`config.mk`:
```
export PLATFORM = asap7
export DESIGN_NAME = letter_scheduler
export DESIGN_NICKNAME = d
export VERILOG_FILES = /design/src/rtl/letter_scheduler.sv
export SDC_FILE = /design/constraint.sdc
export NUM_CORES = 1
export LEC_CHECK = 0
export BUFFER_PORTS_ARGS = -buffer_cell BUFx2_ASAP7_75t_R
export CAP_MARGIN = 20
export CORE_MARGIN = 1.5
export CORE_UTILIZATION = 54
export CORNER = BC
export CTS_BUF_LIST = BUFx16f_ASAP7_75t_R
export DETAILED_ROUTE_END_ITERATION = 16
export PLACE_DENSITY = 0.77
export SYNTH_ARGS = -nofsm -noshare
export SYNTH_HDL_FRONTEND = slang
export SYNTH_SLANG_ARGS = --single-unit
```
`constraint.sdc`:
```
# times in ps, capacitances in fF
create_clock -name clk -period 1008 [get_ports clk]
set_input_delay 100.8 -clock clk [delete_from_list [all_inputs] [get_ports clk]]
set_output_delay 100.8 -clock clk [all_outputs]
set_load 1 [all_outputs]
```
`src/rtl/letter_scheduler.sv`:
```
// letter_scheduler: falling-letter slot pool with spawn, movement,
// key hits, bottom-edge misses and the idle/run/over game control.
module letter_scheduler #(
    parameter int SLOTS        = 4,
    parameter int SPAWN_PERIOD = 60,
    parameter int X_MAX        = 440,
    parameter int MISS_LIMIT   = 10
) (
    input  logic                  clk,
    input  logic                  rst_n,
    input  logic                  frame_tick,
    input  logic                  start,
    input  logic [7:0]            gen_ch,
    input  logic [2:0]            gen_speed,
    input  logic [9:0]            gen_y,
    input  logic                  key_valid,
    input  logic [7:0]            key_ch,
    output logic [1:0]            state,
    output logic [SLOTS-1:0]      slot_valid,
    output logic [8*SLOTS-1:0]    slot_ch,
    output logic [9*SLOTS-1:0]    slot_x,
    output logic [10*SLOTS-1:0]   slot_y,
    output logic [3*SLOTS-1:0]    slot_spd,
    output logic                  hit_pulse,
    output logic                  miss_pulse,
    output logic [15:0]           score,
    output logic [7:0]            miss_cnt
);

    localparam int CW = (SPAWN_PERIOD > 1) ? $clog2(SPAWN_PERIOD) : 1;
    localparam logic [CW-1:0] CNT_LAST = CW'(SPAWN_PERIOD - 1);
    localparam logic [9:0]    XLIM     = 10'(X_MAX);
    localparam logic [7:0]    MLIM     = 8'(MISS_LIMIT);

    typedef enum logic [1:0] {
        S_IDLE = 2'd0,
        S_RUN  = 2'd1,
        S_OVER = 2'd2
    } state_t;

    state_t           state_q, state_n;
    logic [SLOTS-1:0] valid_q, valid_n;
    logic [7:0]       ch_q  [SLOTS];
    logic [7:0]       ch_n  [SLOTS];
    logic [8:0]       x_q   [SLOTS];
    logic [8:0]       x_n   [SLOTS];
    logic [9:0]       y_q   [SLOTS];
    logic [9:0]       y_n   [SLOTS];
    logic [2:0]       spd_q [SLOTS];
    logic [2:0]       spd_n [SLOTS];
    logic [CW-1:0]    cnt_q, cnt_n;
    logic [15:0]      score_q, score_n;
    logic [7:0]       miss_q, miss_n;
    logic             hit_q, hit_n;
    logic             mp_q, mp_n;

    logic [SLOTS-1:0] hit_oh;
    logic [SLOTS-1:0] free_oh;
    logic             key_hit;
    logic [8:0]       best_x;
    logic             spawn_go;
    logic [3:0]       nmiss;
    logic [9:0]       x_new;
    logic [8:0]       miss_sum;

    // Next game state; start always (re)enters RUN
    always_comb begin
        state_n = state_q;
        unique case (state_q)
            S_IDLE:  if (start) state_n = S_RUN;
            S_RUN: begin
                if (start)
                    state_n = S_RUN;
                else if (miss_q >= MLIM)
                    state_n = S_OVER;
            end
            S_OVER:  if (start) state_n = S_RUN;
            default: state_n = S_IDLE;
        endcase
    end

    // Game state register
    always_ff @(posedge clk or negedge rst_n) begin
        if (!rst_n)
            state_q <= S_IDLE;
        else
            state_q <= state_n;
    end

    // Key target: live matching slot lowest on screen, lowest index on ties
    always_comb begin
        hit_oh  = '0;
        key_hit = 1'b0;
        best_x  = '0;
        for (int i = 0; i < SLOTS; i++) begin
            if (key_valid && valid_q[i] && ch_q[i] == key_ch &&
                (!key_hit || x_q[i] > best_x)) begin
                hit_oh    = '0;
                hit_oh[i] = 1'b1;
                key_hit   = 1'b1;
                best_x    = x_q[i];
            end
        end
    end

    // Spawn target: lowest-index slot that is empty at cycle start
    always_comb begin
        free_oh = '0;
        for (int i = SLOTS - 1; i >= 0; i--) begin
            if (!valid_q[i]) begin
                free_oh    = '0;
                free_oh[i] = 1'b1;
            end
        end
    end

    // Slot pool update: hit, move/miss and spawn act on disjoint slots
    always_comb begin
        valid_n  = valid_q;
        ch_n     = ch_q;
        x_n      = x_q;
        y_n      = y_q;
        spd_n    = spd_q;
        cnt_n    = cnt_q;
        score_n  = score_q;
        miss_n   = miss_q;
        hit_n    = 1'b0;
        mp_n     = 1'b0;
        spawn_go = 1'b0;
        nmiss    = '0;
        x_new    = '0;
        miss_sum = '0;
        if (start) begin
            valid_n = '0;
            cnt_n   = '0;
            score_n = '0;
            miss_n  = '0;
        end else if (state_q == S_RUN) begin
            if (key_hit) begin
                valid_n = valid_n & ~hit_oh;
                hit_n   = 1'b1;
                if (score_q != 16'hFFFF)
                    score_n = score_q + 16'd1;
            end
            if (frame_tick) begin
                spawn_go = (cnt_q == CNT_LAST);
                cnt_n    = spawn_go ? '0 : cnt_q + 1'b1;
                for (int i = 0; i < SLOTS; i++) begin
                    if (valid_q[i] && !hit_oh[i]) begin
                        x_new = {1'b0, x_q[i]} + {7'd0, spd_q[i]};
                        if (x_new >= XLIM) begin
                            valid_n[i] = 1'b0;
                            nmiss      = nmiss + 4'd1;
                        end else begin
                            x_n[i] = x_new[8:0];
                        end
                    end
                end
                if (nmiss != 4'd0) begin
                    mp_n     = 1'b1;
                    miss_sum = {1'b0, miss_q} + {5'd0, nmiss};
                    miss_n   = miss_sum[8] ? 8'hFF : miss_sum[7:0];
                end
                for (int i = 0; i < SLOTS; i++) begin
                    if (spawn_go && free_oh[i]) begin
                        valid_n[i] = 1'b1;
                        ch_n[i]    = gen_ch;
                        x_n[i]     = '0;
                        y_n[i]     = gen_y;
                        spd_n[i]   = (gen_speed == 3'd0) ? 3'd1 : gen_speed;
                    end
                end
            end
        end
    end

    // Slot pool, spawn counter, tallies and event pulses
    always_ff @(posedge clk or negedge rst_n) begin
        if (!rst_n) begin
            valid_q <= '0;
            cnt_q   <= '0;
            score_q <= '0;
            miss_q  <= '0;
            hit_q   <= 1'b0;
            mp_q    <= 1'b0;
            for (int i = 0; i < SLOTS; i++) begin
                ch_q[i]  <= '0;
                x_q[i]   <= '0;
                y_q[i]   <= '0;
                spd_q[i] <= '0;
            end
        end else begin
            valid_q <= valid_n;
            cnt_q   <= cnt_n;
            score_q <= score_n;
            miss_q  <= miss_n;
            hit_q   <= hit_n;
            mp_q    <= mp_n;
            for (int i = 0; i < SLOTS; i++) begin
                ch_q[i]  <= ch_n[i];
                x_q[i]   <= x_n[i];
                y_q[i]   <= y_n[i];
                spd_q[i] <= spd_n[i];
            end
        end
    end

    // Flatten slot registers onto the renderer-facing buses
    always_comb begin
        slot_ch  = '0;
        slot_x   = '0;
        slot_y   = '0;
        slot_spd = '0;
        for (int i = 0; i < SLOTS; i++) begin
            slot_ch[8*i +: 8]   = ch_q[i];
            slot_x[9*i +: 9]    = x_q[i];
            slot_y[10*i +: 10]  = y_q[i];
            slot_spd[3*i +: 3]  = spd_q[i];
        end
    end

    assign state      = state_q;
    assign slot_valid = valid_q;
    assign hit_pulse  = hit_q;
    assign miss_pulse = mp_q;
    assign score      = score_q;
    assign miss_cnt   = miss_q;

endmodule

```
`asap7_excerpts/config.mk`:
```
# From asap7/config.mk (excerpt)
# The design's config.mk overrides what is set with ?=.
export DONT_USE_CELLS          = *x1p*_ASAP7* *xp*_ASAP7*
export DONT_USE_CELLS          += SDF* ICG*
export IO_PLACER_H             ?= M4
export IO_PLACER_V             ?= M5
export PLACE_DENSITY ?= 0.60
export MIN_ROUTING_LAYER       ?= M2
export MIN_CLK_ROUTING_LAYER   ?= M4
export MAX_ROUTING_LAYER       ?= M7
```
`asap7_excerpts/tech.lef`:
```
# From asap7/lef/asap7_tech_1x_201209.lef (excerpt)
LAYER M2
  TYPE ROUTING ;
  DIRECTION HORIZONTAL ;
  WIDTH 0.018 ;
  PITCH 0.045 0.036 ;
END M2
LAYER M3
  TYPE ROUTING ;
  DIRECTION VERTICAL ;
  PITCH 0.036 ;
  WIDTH 0.018 ;
END M3
LAYER M4
  TYPE ROUTING ;
  DIRECTION HORIZONTAL ;
  PITCH 0.048 ;
  WIDTH 0.024 ;
END M4
LAYER M5
  TYPE ROUTING ;
  DIRECTION VERTICAL ;
  PITCH 0.048 ;
  WIDTH 0.024 ;
END M5
LAYER M6
  TYPE ROUTING ;
  DIRECTION HORIZONTAL ;
  PITCH 0.064 ;
  WIDTH 0.032 ;
END M6
LAYER M7
  TYPE ROUTING ;
  DIRECTION VERTICAL ;
  PITCH 0.064 ;
  WIDTH 0.032 ;
  TYPE ROUTING ;
  DIRECTION VERTICAL ;
END M7
# From asap7/lef/asap7sc7p5t_28_R_1x_220121a.lef (excerpt)
SITE asap7sc7p5t
  CLASS CORE ;
  SIZE 0.054 BY 0.270 ;
END asap7sc7p5t
```
`asap7_excerpts/setRC.tcl`:
```
# From asap7/setRC.tcl (excerpt)
# kohm/um and fF/um, for estimates until the routed wires are extracted.
set_layer_rc -layer M2 -resistance 4.62311E-02 -capacitance 1.84542E-01
set_layer_rc -layer M3 -resistance 3.63251E-02 -capacitance 1.53955E-01
set_layer_rc -layer M4 -resistance 2.03083E-02 -capacitance 1.89434E-01
set_layer_rc -layer M5 -resistance 1.93005E-02 -capacitance 1.71593E-01
set_layer_rc -layer M6 -resistance 1.18619E-02 -capacitance 1.76146E-01
set_layer_rc -layer M7 -resistance 1.25311E-02 -capacitance 1.47030E-01
set_wire_rc -signal -resistance 3.23151E-02 -capacitance 1.73323E-01
set_wire_rc -clock -resistance 5.13971E-02 -capacitance 1.44549E-01
```
`asap7_excerpts/cells.lib`:
```
/* An excerpt, not the whole library; the values are those that the flow read. It holds, for a
   selection of cell families, the type with the most total area after synthesis of the first run.
   Some cells of the worst setup path after layout of the first run are included. Delay tables are
   given for some arcs of that path, cut to the rows and columns near its slews and loads. Of an
   arc's conditions, only those that set its delay on the path are kept. Units and nominal
   conditions, the same in each file, are given once. Everything else is left out. */
/* asap7/lib/NLDM/asap7sc7p5t_AO_RVT_FF_nldm_211120.lib.gz */
library (asap7sc7p5t_AO_RVT_FF_nldm_211120) {
  delay_model : table_lookup;
  capacitive_load_unit (1,ff);
  leakage_power_unit : "1pW";
  time_unit : "1ps";
  voltage_unit : "1V";
  nom_temperature : 0;
  nom_voltage : 0.77;
  operating_conditions (PVT_0P77V_0C) {
    process : 1;
    temperature : 0;
    voltage : 0.77;
  }
  cell (AO21x1_ASAP7_75t_R) {
    area : 0.08748;
    leakage_power () {
      value : 82.0151;
    }
    pin (Y) {
      direction : output;
      function : "(A1 * A2) + (B)";
    }
    pin (A1) {
      direction : input;
      capacitance : 0.620008;
      rise_capacitance : 0.620008;
      fall_capacitance : 0.611597;
    }
    pin (A2) {
      direction : input;
      capacitance : 0.634173;
      rise_capacitance : 0.634173;
      fall_capacitance : 0.634001;
    }
    pin (B) {
      direction : input;
      capacitance : 0.634463;
      rise_capacitance : 0.626818;
      fall_capacitance : 0.634463;
    }
  }
}
/* asap7/lib/NLDM/asap7sc7p5t_OA_RVT_FF_nldm_211120.lib.gz */
library (asap7sc7p5t_OA_RVT_FF_nldm_211120) {
  lu_table_template (delay_template_7x7_x1) {
    variable_1 : input_net_transition;
    variable_2 : total_output_net_capacitance;
  }
  cell (OAI21x1_ASAP7_75t_R) {
    area : 0.11664;
    pin (Y) {
      direction : output;
      function : "(!A1 * !A2) + (!B)";
      timing () {
        related_pin : "B";
        timing_sense : negative_unate;
        timing_type : combinational;
        when : "(!A1 * A2)";
        cell_fall (delay_template_7x7_x1) {
          index_1 ("20, 40");
          index_2 ("5.76, 11.52, 23.04");
          values ( \
            "21.1872, 32.652, 55.5896", \
            "26.8192, 38.8282, 61.7045" \
          );
        }
      }
    }
    pin (A1) {
      direction : input;
      capacitance : 1.23921;
      rise_capacitance : 1.23921;
      fall_capacitance : 1.22492;
    }
    pin (A2) {
      direction : input;
      capacitance : 1.07892;
      rise_capacitance : 1.07761;
      fall_capacitance : 1.07892;
    }
    pin (B) {
      direction : input;
      capacitance : 1.37889;
      rise_capacitance : 1.37827;
      fall_capacitance : 1.37889;
    }
  }
}
/* asap7/lib/NLDM/asap7sc7p5t_SIMPLE_RVT_FF_nldm_211120.lib.gz */
library (asap7sc7p5t_SIMPLE_RVT_FF_nldm_250407) {
  lu_table_template (delay_template_7x7) {
    variable_1 : input_net_transition;
    variable_2 : total_output_net_capacitance;
  }
  cell (AND3x1_ASAP7_75t_R) {
    area : 0.08748;
    cell_leakage_power : 64.4823;
    leakage_power () {
      value : 64.4823;
    }
    pin (Y) {
      direction : output;
      function : "(A * B * C)";
      timing () {
        related_pin : "C";
        timing_sense : positive_unate;
        timing_type : combinational;
        cell_rise (delay_template_7x7) {
          index_1 ("40, 80");
          index_2 ("1.44, 2.88, 5.76");
          values ( \
            "23.4116, 27.9541, 36.0842", \
            "26.1564, 30.7353, 38.9204" \
          );
        }
      }
    }
    pin (A) {
      direction : input;
      capacitance : 0.653322;
      rise_capacitance : 0.652422;
      fall_capacitance : 0.653322;
    }
    pin (B) {
      direction : input;
      capacitance : 0.612447;
      rise_capacitance : 0.612447;
      fall_capacitance : 0.601276;
    }
    pin (C) {
      direction : input;
      capacitance : 0.645417;
      rise_capacitance : 0.645417;
      fall_capacitance : 0.633478;
    }
  }
  cell (FAx1_ASAP7_75t_R) {
    area : 0.20412;
    pin (CON) {
      direction : output;
      function : "(!A * !B) + (!A * !CI) + (!B * !CI)";
    }
    pin (SN) {
      direction : output;
      function : "(A * B * !CI) + (A * !B * CI) + (!A * B * CI) + (!A * !B * !CI)";
      timing () {
        related_pin : "A";
        timing_sense : non_unate;
        timing_type : combinational;
        cell_rise (delay_template_7x7) {
          index_1 ("5, 10, 20");
          index_2 ("1.44, 2.88, 5.76");
          values ( \
            "34.4309, 51.8447, 86.5255", \
            "35.513, 52.9564, 87.6601", \
            "37.3437, 54.9294, 89.6909" \
          );
        }
      }
    }
    pin (A) {
      direction : input;
      capacitance : 2.04328;
      rise_capacitance : 2.04328;
      fall_capacitance : 2.0414;
    }
    pin (B) {
      direction : input;
      capacitance : 2.24198;
      rise_capacitance : 2.23871;
      fall_capacitance : 2.24198;
    }
    pin (CI) {
      direction : input;
      capacitance : 1.65129;
      rise_capacitance : 1.64904;
      fall_capacitance : 1.65129;
    }
  }
  cell (NOR2x1_ASAP7_75t_R) {
    area : 0.08748;
    pin (Y) {
      direction : output;
      function : "(!A * !B)";
      timing () {
        related_pin : "B";
        timing_sense : negative_unate;
        timing_type : combinational;
        cell_rise (delay_template_7x7) {
          index_1 ("20, 40, 80");
          index_2 ("1.44, 2.88, 5.76");
          values ( \
            "11.9025, 16.3684, 23.8618", \
            "15.1058, 20.9371, 30.0901", \
            "19.3293, 27.0275, 39.0425" \
          );
        }
      }
    }
    pin (A) {
      direction : input;
      capacitance : 1.08944;
      rise_capacitance : 1.05275;
      fall_capacitance : 1.08944;
    }
    pin (B) {
      direction : input;
      capacitance : 1.10419;
      rise_capacitance : 1.10419;
      fall_capacitance : 1.10223;
    }
  }
  cell (XOR2x1_ASAP7_75t_R) {
    area : 0.17496;
    pin (Y) {
      direction : output;
      function : "(A * !B) + (!A * B)";
      timing () {
        related_pin : "B";
        timing_sense : positive_unate;
        timing_type : combinational;
        when : "!A";
        cell_rise (delay_template_7x7) {
          index_1 ("40, 80, 160");
          index_2 ("1.44, 2.88");
          values ( \
            "21.6052, 25.3571", \
            "25.1838, 28.9922", \
            "29.3605, 33.2226" \
          );
        }
      }
    }
    pin (A) {
      direction : input;
      capacitance : 1.70045;
      rise_capacitance : 1.70045;
      fall_capacitance : 1.6877;
    }
    pin (B) {
      direction : input;
      capacitance : 1.69692;
      rise_capacitance : 1.69692;
      fall_capacitance : 1.63552;
    }
  }
}
/* asap7/lib/NLDM/asap7sc7p5t_SEQ_RVT_FF_nldm_220123.lib */
library (asap7sc7p5t_SEQ_RVT_FF_nldm_220123) {
  cell (DFFASRHQNx1_ASAP7_75t_R) {
    area : 0.37908;
    leakage_power () {
      value : 190.671;
    }
    pin (QN) {
      direction : output;
      function : "IQN";
    }
    pin (CLK) {
      direction : input;
      capacitance : 0.503152;
      rise_capacitance : 0.503152;
      fall_capacitance : 0.502958;
    }
    pin (D) {
      direction : input;
      capacitance : 0.623429;
      rise_capacitance : 0.623429;
      fall_capacitance : 0.620511;
    }
    pin (RESETN) {
      direction : input;
      capacitance : 0.802909;
      rise_capacitance : 0.802909;
      fall_capacitance : 0.800303;
    }
    pin (SETN) {
      direction : input;
      capacitance : 1.16446;
      rise_capacitance : 1.16211;
      fall_capacitance : 1.16446;
    }
    ff (IQN,IQNN) {
      clear : "!SETN";
      clocked_on : "CLK";
      next_state : "!D";
      preset : "!RESETN";
    }
  }
}
```
* Use of the excerpt's cells after synthesis of the first run
** Instances and area
- DFFASRHQNx1 :: number 158, total area 59.895 µm²
- AO21x1 :: number 130, total area 11.372 µm²
- AND3x1 :: number 92, total area 8.048 µm²
- NOR2x1 :: number 38, total area 3.324 µm²
- OAI21x1 :: number 28, total area 3.266 µm²
- FAx1 :: number 11, total area 2.245 µm²
- XOR2x1 :: number 1, total area 0.175 µm²
- other types (45) :: number 757, total area 72.025 µm²
- all cells :: number 1215, total area 160.351 µm²

* Cell delays on the worst setup path of the routed design of the first run
Loads are pin plus wire capacitance. Wire resistance can move a delay away from a plain table lookup.
** Start of the path
- Path type :: input to register
- Input arrival :: 100.8 ps
** Arc by arc
- BUFx2 :: pins A->Y, transitions rise->rise, input wire delay 0.1 ps, slew at the input 0.2 ps, fanout 10, load capacitance 12.39 fF, arc delay 25.3 ps
- XOR2x1 :: pins B->Y, transitions rise->rise, input wire delay 2.6 ps, slew at the input 43.0 ps, fanout 2, load capacitance 2.28 fF, arc delay 24.0 ps
- AND2x4 :: pins B->Y, transitions rise->rise, input wire delay 0.2 ps, slew at the input 23.6 ps, fanout 4, load capacitance 2.65 fF, arc delay 18.4 ps
- AND4x1 :: pins C->Y, transitions rise->rise, input wire delay 0.1 ps, slew at the input 8.3 ps, fanout 10, load capacitance 10.34 fF, arc delay 49.6 ps
- AND3x1 :: pins C->Y, transitions rise->rise, input wire delay 0.7 ps, slew at the input 68.9 ps, fanout 2, load capacitance 1.82 fF, arc delay 26.6 ps
- OR3x1 :: pins B->Y, transitions rise->rise, input wire delay 0.1 ps, slew at the input 16.5 ps, fanout 3, load capacitance 3.47 fF, arc delay 20.8 ps
- OA31x2 :: pins A1->Y, transitions rise->rise, input wire delay 0.3 ps, slew at the input 23.7 ps, fanout 13, load capacitance 8.12 fF, arc delay 36.7 ps
- OAI21x1 :: pins B->Y, transitions rise->fall, input wire delay 0.9 ps, slew at the input 30.6 ps, fanout 9, load capacitance 9.89 fF, arc delay 31.8 ps
- BUFx3 :: pins A->Y, transitions fall->fall, input wire delay 0.7 ps, slew at the input 54.1 ps, fanout 9, load capacitance 7.24 fF, arc delay 29.4 ps
- AO21x1 :: pins A1->Y, transitions fall->fall, input wire delay 0.7 ps, slew at the input 17.3 ps, fanout 4, load capacitance 3.84 fF, arc delay 25.9 ps
- AO221x1 :: pins A2->Y, transitions fall->fall, input wire delay 0.4 ps, slew at the input 23.1 ps, fanout 3, load capacitance 2.89 fF, arc delay 31.1 ps
- OR4x1 :: pins B->Y, transitions fall->fall, input wire delay 0.3 ps, slew at the input 20.1 ps, fanout 3, load capacitance 2.47 fF, arc delay 32.9 ps
- [... 9 more ...]
- FAx1 :: pins A->SN, transitions fall->rise, input wire delay 0.2 ps, slew at the input 14.3 ps, fanout 4, load capacitance 3.70 fF, arc delay 63.2 ps
- OR2x2 :: pins A->Y, transitions rise->rise, input wire delay 0.2 ps, slew at the input 78.8 ps, fanout 1, load capacitance 0.99 fF, arc delay 27.8 ps
- AO211x2 :: pins C->Y, transitions rise->rise, input wire delay 0.1 ps, slew at the input 8.6 ps, fanout 3, load capacitance 4.14 fF, arc delay 21.3 ps
- AND2x2 :: pins A->Y, transitions rise->rise, input wire delay 0.2 ps, slew at the input 17.8 ps, fanout 1, load capacitance 2.28 fF, arc delay 18.4 ps
- FAx1 :: pins B->CON, transitions rise->fall, input wire delay 0.1 ps, slew at the input 11.2 ps, fanout 2, load capacitance 3.09 fF, arc delay 23.7 ps
- FAx1 :: pins CI->CON, transitions fall->rise, input wire delay 0.1 ps, slew at the input 38.9 ps, fanout 4, load capacitance 3.54 fF, arc delay 38.9 ps
- INVx1 :: pins A->Y, transitions rise->fall, input wire delay 0.2 ps, slew at the input 58.2 ps, fanout 2, load capacitance 1.33 fF, arc delay 13.9 ps
- OR5x1 :: pins E->Y, transitions fall->fall, input wire delay 0.1 ps, slew at the input 18.1 ps, fanout 2, load capacitance 2.63 fF, arc delay 40.8 ps
- NOR2x1 :: pins B->Y, transitions fall->rise, input wire delay 0.2 ps, slew at the input 22.4 ps, fanout 5, load capacitance 5.57 fF, arc delay 23.9 ps
- INVx1 :: pins A->Y, transitions rise->fall, input wire delay 0.2 ps, slew at the input 39.4 ps, fanout 3, load capacitance 2.93 fF, arc delay 18.6 ps
- OA21x2 :: pins B->Y, transitions fall->fall, input wire delay 0.2 ps, slew at the input 23.6 ps, fanout 1, load capacitance 1.15 fF, arc delay 17.6 ps
- OAI22x1 :: pins B1->Y, transitions fall->rise, input wire delay 0.1 ps, slew at the input 7.6 ps, fanout 1, load capacitance 0.78 fF, arc delay 9.8 ps
** At the end point
- Data arrival time :: 1000.0 ps
- Required time :: 1039.0 ps
- Slack :: 39.0 ps

==> PnR_summary.wiki, run 1 <==
{| class="wikitable"
! Metric !! Value
|-
| Standard-cell rows || 63
|-
| Post-synth top flop || DFFASRHQNx1_ASAP7_75t_R
|-
| Max-Cap Viols || 0
|-
| Syn Area/Cell || ~0.13 sq um
|-
| End point of the most critical hold path || miss_cnt[1]
|-
| Max Fclk || 1032 MHz
|-
| Antenna fix cells || 0
|-
| First-pass GRT wire length || 6299 um
|-
| Startpoint types || input port
|-
| Util after Layout || 0.6464
|-
| Core area || just under 300 sq um
|-
| Yosys cell types || 52
|-
| TritonCTS clock tree || built
|-
| Hold-fix buffers, CTS || 0
|-
| Number of cells on the worst hold path || 1
|-
| Total Nets Final || 1562
|-
| Share of the clock period used by the worst path after layout || 0.9613
|-
| Final setup violation count || 0
|-
| Post-synthesis instance total || 1215
|-
| Critical Path Sink Type || register
|-
| Status || completed
|-
| Vias in the first global route || 11470
|-
| Synthesis-to-layout area growth || 17.74%
|-
| Die Wd || roughly 20 um
|-
| Starting density of the core || 0.5490
|-
| Number of top-level pins || 186
|-
| Yosys top cell area share || 0.3735
|-
| Vias after detailed routing || 12930
|-
| Count of fill cells added during filler insertion || 1582
|-
| Clock sink count || ~160
|-
| Max-slew headroom || 0.4848
|-
| Number of clock buffers inserted by TritonCTS || 17
|-
| Number of DRC markers after the initial detailed-route iteration || 359
|-
| Per-cell routed wire length || 2.510 um
|-
| Peak supply drop || 2111 uV
|-
| Clock-pin slew reported for the worst setup and hold paths after clock tree synthesis || 13 ps
|-
| Arr. time, crit path || 1000 ps
|-
| GRT Util Overall || 0.1211
|-
| Floorplan die area || 409.3 sq um
|-
| Cell accounting for the most synthesized area || DFFASRHQNx1_ASAP7_75t_R
|-
| Reg-to-Reg Start || slot_valid[0]
|-
| Storage cell area || 59.89 sq um
|-
| Worst-case reg-to-reg path depth || 32
|-
| Synthesized cell area || 160.4 sq um
|-
| Category of the critical setup timing path || input port to register
|-
| First-pass DRT Iterations || 4
|-
| Post-route DRC || 0
|-
| Yosys warning count || 1
|-
| Chip Height || 20.23 um
|-
| Routed M3 length || 2084 um
|-
| Max Clock Skew || 6.377 ps
|-
| Post-detailed-route count of antenna-violating nets || 0
|-
| Min-Delay Path Class || register to register
|-
| Internal reg-to-reg setup slack || 47 ps
|-
| Library cell contributing the largest single delay on the critical path || FAx1_ASAP7_75t_R
|-
| Total detailed-routing wirelength || roughly 4200 um
|-
| Congestion Overflow GR || 0
|-
| Largest net degree at the start of global routing || 76
|-
| Half-perimeter wire length after detailed placement || 3227 um
|-
| Clock root buffer || BUFx16f_ASAP7_75t_R
|-
| Setup repair after global routing missed its margin || no
|-
| Startpoint of the worst hold path || miss_cnt[1]
|-
| Cells taking the most area after synthesis || DFFASRHQNx1_ASAP7_75t_R 37%, AO21x1_ASAP7_75t_R 7.1%, AND3x1_ASAP7_75t_R 5.0%
|-
| Largest fanout on the critical path || 15
|-
| Area occupied by multi-input gates || 86.36 sq um
|-
| Final Hold Fails || 0
|-
| Part of the Yosys area used for sequential elements || 0.3735
|-
| Post-CTS resize count || 0
|-
| Routed wl M4 || ~610 um
|-
| Fraction of layout cells with a size suffix above 1 || 0.3144
|-
| Wl on M2 || 1365 um
|-
| Number of input and output port buffers inserted || 185
|-
| GPL Wtd Cong || 0.6100
|-
| Detail-routed via count per cell || slightly below 8
|-
| Pwr Density || 2490 nW/um^2
|-
| Yosys reg bits || 158
|-
| Endpoint of the most critical register-to-register path || miss_cnt[6]
|-
| Skew-Pair Late Insertion Delay || 50 ps
|-
| Leakage || about 110 nW
|-
| CTS H-tree depth || 4
|-
| Final slew viol count || 0
|-
| Setup TNS || 0 ps
|-
| Worst Path Required || 1039 ps
|-
| Worst-Margin Slew || approximately 160 ps
|-
| Final critical-path required period || about 970 ps
|-
| FFs w/ async S/R, synth || 1.000
|-
| Post-CTS Setup Repair Bufs || 0
|-
| Max clock buf depth || 2
|-
| Critical path's largest stage delay || roughly 63 ps
|}
-- synthesized netlist by cell type, types with 6 or more instances --
library cell / number
OA211x2_ASAP7_75t_R: 20
AOI21x1_ASAP7_75t_R: 18
AO21x1_ASAP7_75t_R: 130
AND5x1_ASAP7_75t_R: 7
AND2x2_ASAP7_75t_R: 83
OR4x1_ASAP7_75t_R: 32
NAND2x1_ASAP7_75t_R: 48
INVx1_ASAP7_75t_R: 179
XNOR2x2_ASAP7_75t_R: 21
XOR2x2_ASAP7_75t_R: 15
AO221x1_ASAP7_75t_R: 16
AOI211x1_ASAP7_75t_R: 7
OR5x1_ASAP7_75t_R: 9
AND3x1_ASAP7_75t_R: 92
AO211x2_ASAP7_75t_R: 10
AND4x1_ASAP7_75t_R: 23
AO22x1_ASAP7_75t_R: 8
DFFASRHQNx1_ASAP7_75t_R: 158
OR3x1_ASAP7_75t_R: 46
NOR2x1_ASAP7_75t_R: 38
OA21x2_ASAP7_75t_R: 31
AO32x1_ASAP7_75t_R: 10
AOI22x1_ASAP7_75t_R: 7
OAI22x1_ASAP7_75t_R: 7
FAx1_ASAP7_75t_R: 11
OAI21x1_ASAP7_75t_R: 28
BUFx2_ASAP7_75t_R: 51
OR2x2_ASAP7_75t_R: 39
BUFx6f_ASAP7_75t_R: 12
NOR3x1_ASAP7_75t_R: 6
-- routing by layer --
metal | global-route usage | up-vias | share of wire
M7 | 0 | - | 0
M6 | 0 | 0 | 0
M5 | 0.02018 | 0 | 0.023
M4 | 0.04734 | 115 | 0.15
M3 | 0.2517 | 1154 | 0.50
M2 | 0.2706 | 7075 | 0.33
M1 | - | 4587 | -
-- cells in the final DEF (no fill, tap or decap), drive strengths merged, types with 10 or more instances in the layout --
cell	n
OA211	20
OR4	32
AO21	133
OR2	39
AO221	18
AO32	10
BUF	211
AND3	93
AO211	10
XNOR2	23
TIEHI	158
INV	190
AOI21	18
XOR2	16
OAI21	28
AND4	23
DFFASRHQN	158
FA	11
NAND2	49
OA21	31
OR3	48
AND2	85
NOR2	39
-- flip-flops by register name (all words and copies together) (netlist names) --
register / flops
hit_pulse: 1
slot_x: 36
cnt_q: 6
slot_valid: 4
state: 2
score: 16
slot_spd: 12
slot_ch: 32
miss_cnt: 8
miss_pulse: 1
slot_y: 40
-- worst max-delay path, delay by kind of cell --
family | cells | cell delay, ps
AOI/OAI and AO/OA | 11 | 268
xor gates and xnor gates | 1 | 24
and+or+nand+nor | 14 | 382
buffers and inverters | 4 | 87
adders and majority gates | 3 | 126
-- logic make-up (layout without fill, tap and decap cells) --
| family | count (synthesis) | after routing | synth area share |
|---|---|---|---|
| AND/OR/NAND/NOR | 437 | 437 | 0.2556 |
| AO/OA/AOI/OAI | 312 | 312 | 0.2256 |
| adder cells (fa/ha/maj) | 16 | 16 | 0.01809 |
| flip-flops | 158 | 158 | 0.3735 |
| other | 1 | 158 | 0.0002728 |
| XOR/XNOR | 39 | 39 | 0.03928 |
| buffers and inverters | 252 | 410 | 0.08765 |
-- area by class of cell --
class / count / area share
Multi-Input combinational cell: 804 / 0.4574
Clock buffer: 17 / 0.02888
Clock inverter: 15 / 0.01923
Inverter: 184 / 0.04302
Timing Repair Buffer: 194 / 0.07815
Sequential cell: 158 / 0.3172
Tie cell: 158 / 0.03661
Tap cell: 126 / 0.01946
-- metrics by stage --
step	hold WS [ps]	std cells	cell area [sq um]	setup WS [ps]	power, mW
after floorplan	39.15	1372	167.2	84.26	0.1607
after global placement	41.56	1622	179.1	24.87	0.1711
after detailed placement	41.72	1623	179.4	3.462	0.1717
after CTS	41.90	1655	188.5	50.93	0.4701
after global routing	43.08	1656	188.8	20.36	0.4804
final	42.15	1656	188.8	38.98	0.4700
-- power by group --
part / leakage, nW / switching, mW / internal [mW] / total (mW)
Clock: 7.16 / 0.131 / 0.169 / 0.300
Combinational: 86.6 / 0.0238 / 0.0104 / 0.0343
Sequential: 16.1 / 0.000891 / 0.134 / 0.135
Total: 110 / 0.156 / 0.314 / 0.470
-- worst max-delay path by stage --
| stage | to | slack [ps] | start |
|---|---|---|---|
| 2_1_floorplan | miss_cnt[3] | 84 | key_ch[5] |
| 3_3_place_gp | miss_cnt[3] | 25 | key_ch[6] |
| 3_5_place_dp | miss_cnt[3] | 3 | key_ch[6] |
| 4_1_cts | miss_cnt[3] | 51 | key_ch[6] |
| 5_1_grt | miss_cnt[3] | 20 | key_ch[6] |
| 6_report | miss_cnt[3] | 39 | key_ch[1] |
Note: power is estimated with default switching activity, not from simulation.
==> inputs of run 2 (changes only) <==
==> constraint.sdc (replaced) <==
# times in ps, capacitances in fF
create_clock -name clk -period 1008 [get_ports clk]
set_input_delay 201.6 -clock clk [delete_from_list [all_inputs] [get_ports clk]]
set_output_delay 201.6 -clock clk [all_outputs]
set_load 1 [all_outputs]
==> PnR_summary.wiki, run 2 (same netlist as run 1, synthesis figures left out) <==
{| class="wikitable"
! Metric !! Value
|-
| Final Hold Fails || 0 (unchanged)
|-
| Detail-routed via count per cell || 7.702 (was 7.809)
|-
| Pwr Density || 2397 nW/um^2 (was 2490 nW/um^2)
|-
| Max-slew headroom || 0.1431 (was 0.4848)
|-
| Post-route DRC || 0 (unchanged)
|-
| Floorplan die area || 409.3 sq um (unchanged)
|-
| First-pass DRT Iterations || 4 (unchanged)
|-
| Worst Slack Setup Final || 24.51 ps (was 38.98 ps)
|-
| Final setup violation count || 0 (unchanged)
|-
| Count of fill cells added during filler insertion || 1562 (was 1582)
|-
| Die Wd || 20.23 um (unchanged)
|-
| Max Fclk || 1017 MHz (was 1032 MHz)
|-
| Largest net degree at the start of global routing || 117 (was 76)
|-
| Final critical-path required period || 983.5 ps (was 969.0 ps)
|-
| GPL Wtd Cong || 0.6030 (was 0.6100)
|-
| Share of the clock period used by the worst path after layout || 0.9757 (was 0.9613)
|-
| Post-placement worst setup slack || -28.49 ps (was 3.462 ps)
|-
| Peak supply drop || 2216 uV (was 2111 uV)
|-
| Per-cell routed wire length || 2.489 um (was 2.510 um)
|-
| Congestion Overflow GR || 0 (unchanged)
|-
| Largest register FFs || 40 (unchanged)
|-
| Final slew viol count || 0 (unchanged)
|-
| Half-perimeter wire length after detailed placement || 3202 um (was 3227 um)
|-
| Critical Path Sink Type || register (unchanged)
|-
| Core area || 292.1 sq um (unchanged)
|-
| Largest fanout on the critical path || 14 (was 15)
|-
| Library cell contributing the largest single delay on the critical path || FAx1_ASAP7_75t_R (unchanged)
|-
| Worst-Margin Slew || 274.2 ps (was 164.9 ps)
|-
| GRT Util Overall || 0.1217 (was 0.1211)
|-
| Synthesis-to-layout area growth || 19.10% (was 17.74%)
|-
| Max clock buf depth || 2 (unchanged)
|-
| Layout Cells excl Fill || 1692 (was 1656)
|-
| Total detailed-routing wirelength || 4211 um (was 4157 um)
|-
| Setup repair after global routing missed its margin || no (unchanged)
|-
| Fraction of layout cells with a size suffix above 1 || 0.3314 (was 0.3144)
|-
| Storage cell area || 59.89 sq um (unchanged)
|-
| Category of cells accounting for the largest share of critical-path delay || simple AND/OR/NAND/NOR gates (unchanged)
|-
| Arr. time, crit path || 1012 ps (was 1000 ps)
|-
| Chip Height || 20.23 um (unchanged)
|-
| CTS H-tree depth || 4 (unchanged)
|-
| Worst Path Required || 1036 ps (was 1039 ps)
|-
| Commonest cells after routing, fill and taps aside || 184 x BUFx2_ASAP7_75t_R, 178 x INVx1_ASAP7_75t_R, 158 x DFFASRHQNx1_ASAP7_75t_R, 158 x TIEHIx1_ASAP7_75t_R, 130 x AO21x1_ASAP7_75t_R (was 184 x BUFx2_ASAP7_75t_R, 179 x INVx1_ASAP7_75t_R, 158 x DFFASRHQNx1_ASAP7_75t_R, 158 x TIEHIx1_ASAP7_75t_R, 130 x AO21x1_ASAP7_75t_R)
|-
| Util after Layout || 0.6538 (was 0.6464)
|-
| Min-Delay Path Class || register to register (unchanged)
|-
| Area occupied by multi-input gates || 86.62 sq um (was 86.36 sq um)
|-
| Standard-cell rows || 63 (unchanged)
|-
| Post-detailed-route count of antenna-violating nets || 0 (unchanged)
|-
| Starting density of the core || 0.5490 (unchanged)
|-
| Number of DRC markers after the initial detailed-route iteration || 390 (was 359)
|-
| Critical path's largest stage delay || 45 ps (was 63 ps)
|-
| Hold-fix buffers, CTS || 0 (unchanged)
|-
| Clock-pin slew reported for the worst setup and hold paths after clock tree synthesis || 10 ps (was 13 ps)
|-
| Total Nets Final || 1598 (was 1562)
|-
| Leakage || 113.9 nW (was 109.8 nW)
|-
| Most common cell after layout, fill and taps aside || BUFx2_ASAP7_75t_R (unchanged)
|-
| Minimum hold slack || 41.97 ps (was 42.15 ps)
|-
| Post-Place Cells || 1652 (was 1623)
|-
| Max-Cap Viols || 0 (unchanged)
|-
| Vias in the first global route || 11550 (was 11470)
|-
| Antenna fix cells || 0 (unchanged)
|-
| Clock sink count || 158 (unchanged)
|-
| Vias after detailed routing || 13030 (was 12930)
|-
| Number of input and output port buffers inserted || 185 (unchanged)
|-
| Setup TNS || 0 ps (unchanged)
|-
| Category of the critical setup timing path || input port to register (unchanged)
|-
| Count of buffer and inverter cells on the critical path || 6 (was 4)
|-
| Number of top-level pins || 186 (unchanged)
|-
| Startpoint types || input port (unchanged)
|-
| Number of clock buffers inserted by TritonCTS || 17 (unchanged)
|-
| Skew-Pair Late Insertion Delay || 51 ps (was 50 ps)
|-
| Clock root buffer || BUFx16f_ASAP7_75t_R (unchanged)
|-
| TritonCTS clock tree || built (unchanged)
|-
| First-pass GRT wire length || 6324 um (was 6299 um)
|-
| Max Clock Skew || 7.479 ps (was 6.377 ps)
|-
| Status || completed (unchanged)
|}
## run 2: timing repair
action	in CTS	in global routing
setup endpoints to repair	0	4
resized for setup	0	2
setup buffers	0	7
## run 2: per-layer routing
layer / vias to the layer above / routed length (um) / track usage
M1: 4659 / - / -
M5: 0 / 107 / 0.02274
M6: 0 / 0 / 0
M7: - / 0 / 0
M4: 132 / 609 / 0.05330
M3: 1053 / 2082 / 0.2487
M2: 7188 / 1412 / 0.2700
## run 2: worst paths after layout
kind	to	depth (start not counted)	start	slack (ps)
min reg2reg	miss_cnt[1]	1	miss_cnt[1]	42
max reg2reg	miss_cnt[3]	33	slot_valid[0]	132
min	miss_cnt[1]	1	miss_cnt[1]	42
max	miss_cnt[3]	34	key_ch[0]	25
max in group asynchronous	slot_x[24]	2	rst_n	705
min in group asynchronous	score[8]	1	rst_n	161
## run 2: cell type report
cell class	count	area share
clock inverters	15	0.01359
inverters	184	0.04260
repair buffers	229	0.09268
tie cells	158	0.03619
clock buffers	17	0.02855
well taps	126	0.01924
flip-flops and latches	158	0.3136
multi-input cells	805	0.4535
## run 2: power by group
group	internal, mW	leakage, nW	total, mW	switching (mW)
Combinational	0.0102	91.0	0.0340	0.0237
Sequential	0.135	16.1	0.135	0.000868
Clock	0.166	6.76	0.288	0.122
Total	0.311	114	0.458	0.147
## run 2: stage by stage
step / cell area [sq um] / power, mW
6_report: 191.0 / 0.4577
5_1_grt: 191.0 / 0.4684
4_1_cts: 190.1 / 0.4584
3_5_place_dp: 182.0 / 0.1722
3_3_place_gp: 182.0 / 0.1720
2_1_floorplan: 167.3 / 0.1608
==> inputs of run 3 (changes only) <==
Settings changed: CAP_MARGIN 20 to 40, CORE_MARGIN 1.5 to 1.
==> PnR_summary.wiki, run 3 (same netlist as run 1, synthesis figures left out) <==
{| class="wikitable"
! Metric !! Value
|-
| Largest fanout on the critical path || 15 (was 14)
|-
| Critical Path Sink Type || register (unchanged)
|-
| Most common cell after layout, fill and taps aside || BUFx2_ASAP7_75t_R (unchanged)
|-
| Clock-pin slew reported for the worst setup and hold paths after clock tree synthesis || 11 ps (was 10 ps)
|-
| Max-slew headroom || 0.08847 (was 0.1431)
|-
| Total Nets Final || 1586 (was 1598)
|-
| Post-detailed-route count of antenna-violating nets || 0 (unchanged)
|-
| Pwr Density || 2445 nW/um^2 (was 2397 nW/um^2)
|-
| Min-Delay Path Class || register to register (unchanged)
|-
| First-pass GRT wire length || 6324 um (unchanged)
|-
| GRT Util Overall || 0.1362 (was 0.1217)
|-
| Final critical-path required period || 983.7 ps (was 983.5 ps)
|-
| Floorplan die area || 369.9 sq um (was 409.3 sq um)
|-
| Skew-Pair Late Insertion Delay || 52 ps (was 51 ps)
|-
| Vias in the first global route || 11720 (was 11550)
|-
| Category of cells accounting for the largest share of critical-path delay || simple AND/OR/NAND/NOR gates (unchanged)
|-
| Category of the critical setup timing path || input port to register (unchanged)
|-
| Vias after detailed routing || 13080 (was 13030)
|-
| Library cell contributing the largest single delay on the critical path || FAx1_ASAP7_75t_R (unchanged)
|-
| Arr. time, crit path || 1013 ps (was 1012 ps)
|-
| Layout Cells excl Fill || 1680 (was 1692)
|-
| Post-Place Cells || 1648 (was 1652)
|-
| Final setup violation count || 0 (unchanged)
|-
| Reg-to-Reg Start || slot_valid[0] (unchanged)
|-
| WP depth || 33 (was 34)
|-
| Post-CTS Setup Repair Bufs || 0 (unchanged)
|-
| Number of top-level pins || 186 (unchanged)
|-
| Setup repair after global routing missed its margin || no (unchanged)
|-
| Number of clock buffers inserted by TritonCTS || 17 (unchanged)
|-
| Standard-cell rows || 63 (unchanged)
|-
| Count of buffer and inverter cells on the critical path || 4 (was 6)
|-
| Fraction of layout cells with a size suffix above 1 || 0.3263 (was 0.3314)
|-
| Total detailed-routing wirelength || 4188 um (was 4211 um)
|-
| Wl on M2 || 1365 um (was 1412 um)
|-
| Post-route DRC || 0 (unchanged)
|-
| Worst Path Required || 1037 ps (was 1036 ps)
|-
| TritonCTS clock tree || built (unchanged)
|-
| Number of cells on the worst hold path || 1 (unchanged)
|-
| Internal reg-to-reg setup slack || 130 ps (was 132 ps)
|-
| Synthesis-to-layout area growth || 18.79% (was 19.10%)
|-
| Detail-routed via count per cell || 7.786 (was 7.702)
|-
| Half-perimeter wire length after detailed placement || 3154 um (was 3202 um)
|-
| Routed wl M4 || 635 um (was 609 um)
|-
| Max Clock Skew || 9.100 ps (was 7.479 ps)
|-
| Routed M3 length || 2092 um (was 2082 um)
|-
| Hold-fix buffers, CTS || 0 (unchanged)
|-
| Chip Height || 19.23 um (was 20.23 um)
|-
| CTS H-tree depth || 4 (unchanged)
|-
| Critical path's largest stage delay || 41 ps (was 45 ps)
|-
| Clock sink count || 158 (unchanged)
|-
| Number of input and output port buffers inserted || 185 (unchanged)
|-
| Core area || 292.1 sq um (unchanged)
|-
| Final Hold Fails || 0 (unchanged)
|-
| Congestion Overflow GR || 0 (unchanged)
|-
| Max Fclk || 1017 MHz (about the same)
|-
| Count of fill cells added during filler insertion || 1611 (was 1562)
|-
| Status || completed (unchanged)
|-
| Per-cell routed wire length || 2.493 um (was 2.489 um)
|-
| Leakage || 112.2 nW (was 113.9 nW)
|-
| Antenna fix cells || 0 (unchanged)
|-
| Overall power of the completed layout || 0.4658 mW (was 0.4577 mW)
|-
| Startpoint types || input port (unchanged)
|-
| Critical path origin || key_ch[0] (unchanged)
|-
| Endpoint of the most critical register-to-register path || miss_cnt[0] (was miss_cnt[3])
|-
| Starting density of the core || 0.5490 (unchanged)
|-
| Largest net degree at the start of global routing || 98 (was 117)
|-
| Worst-Margin Slew || 291.7 ps (was 274.2 ps)
|-
| Worst-case reg-to-reg path depth || 33 (unchanged)
|-
| Die Wd || 19.23 um (was 20.23 um)
|-
| Clock root buffer || BUFx16f_ASAP7_75t_R (unchanged)
|-
| Minimum hold slack || 40.86 ps (was 41.97 ps)
|-
| Largest register FFs || 40 (unchanged)
|-
| Post-CTS resize count || 0 (unchanged)
|-
| First-pass DRT Iterations || 4 (unchanged)
|-
| Number of DRC markers after the initial detailed-route iteration || 382 (was 390)
|-
| Share of the clock period used by the worst path after layout || 0.9759 (was 0.9757)
|-
| Max clock buf depth || 2 (unchanged)
|-
| CP Capture Point || miss_cnt[0] (was miss_cnt[3])
|-
| Final slew viol count || 0 (unchanged)
|-
| Max-Cap Viols || 0 (unchanged)
|-
| Peak supply drop || 1968 uV (was 2216 uV)
|-
| Commonest cells after routing, fill and taps aside || 184 x BUFx2_ASAP7_75t_R, 178 x INVx1_ASAP7_75t_R, 158 x DFFASRHQNx1_ASAP7_75t_R, 158 x TIEHIx1_ASAP7_75t_R, 129 x AO21x1_ASAP7_75t_R (was 184 x BUFx2_ASAP7_75t_R, 178 x INVx1_ASAP7_75t_R, 158 x DFFASRHQNx1_ASAP7_75t_R, 158 x TIEHIx1_ASAP7_75t_R, 130 x AO21x1_ASAP7_75t_R)
|-
| GPL Wtd Cong || 0.6126 (was 0.6030)
|}
==> run 3: final cells by class <==
| type | count | area, sq um | area share |
|---|---|---|---|
| Clock buffer | 17 | 5.453 | 0.02863 |
| Timing Repair Buffer | 218 | 16.74 | 0.08787 |
| Multi-Input combinational cell | 804 | 86.37 | 0.4535 |
| Tap cell | 126 | 3.674 | 0.01929 |
| Tie cell | 158 | 6.911 | 0.03628 |
| Sequential cell | 158 | 59.89 | 0.3145 |
| Clock inverter | 15 | 3.295 | 0.01730 |
| Inverter | 184 | 8.136 | 0.04271 |
==> run 3: worst min path at each step <==
stage / start / to / slack [ps]
global route: miss_cnt[1] / miss_cnt[1] / 42
floorplan: miss_cnt[1] / miss_cnt[1] / 39
global placement: miss_cnt[1] / miss_cnt[1] / 41
detailed placement: miss_cnt[1] / miss_cnt[1] / 41
CTS: miss_cnt[1] / miss_cnt[1] / 41
finish: miss_cnt[1] / miss_cnt[1] / 41
==> run 3: per-stage QoR <==
| stage | setup slack, ps | area (sq um) | utilization | TNS (ps) |
|---|---|---|---|---|
| after floorplan | 0.1147 | 167.3 | - | 0 |
| after global placement | 1.569 | 181.4 | 0.6210 | 0 |
| after detailed placement | -9.981 | 181.7 | 0.6221 | -46.63 |
| after CTS | 35.32 | 190.5 | 0.6521 | 0 |
| after global routing | 5.770 | 190.5 | 0.6521 | 0 |
| final | 24.25 | 190.5 | 0.6521 | 0 |
==> run 3: report_power, final <==
group | leakage, nW | internal [mW] | switching, mW | total (mW)
registers | 16.1 | 0.134 | 0.000878 | 0.135
logic | 89.2 | 0.0107 | 0.0240 | 0.0347
clock network | 6.93 | 0.167 | 0.128 | 0.296
==> run 3: layer usage <==
layer | track usage | share of wire
M2 | 0.3049 | 0.33
M3 | 0.2871 | 0.50
M4 | 0.05007 | 0.15
M5 | 0.02300 | 0.023
M6 | 0 | 0
M7 | 0 | 0
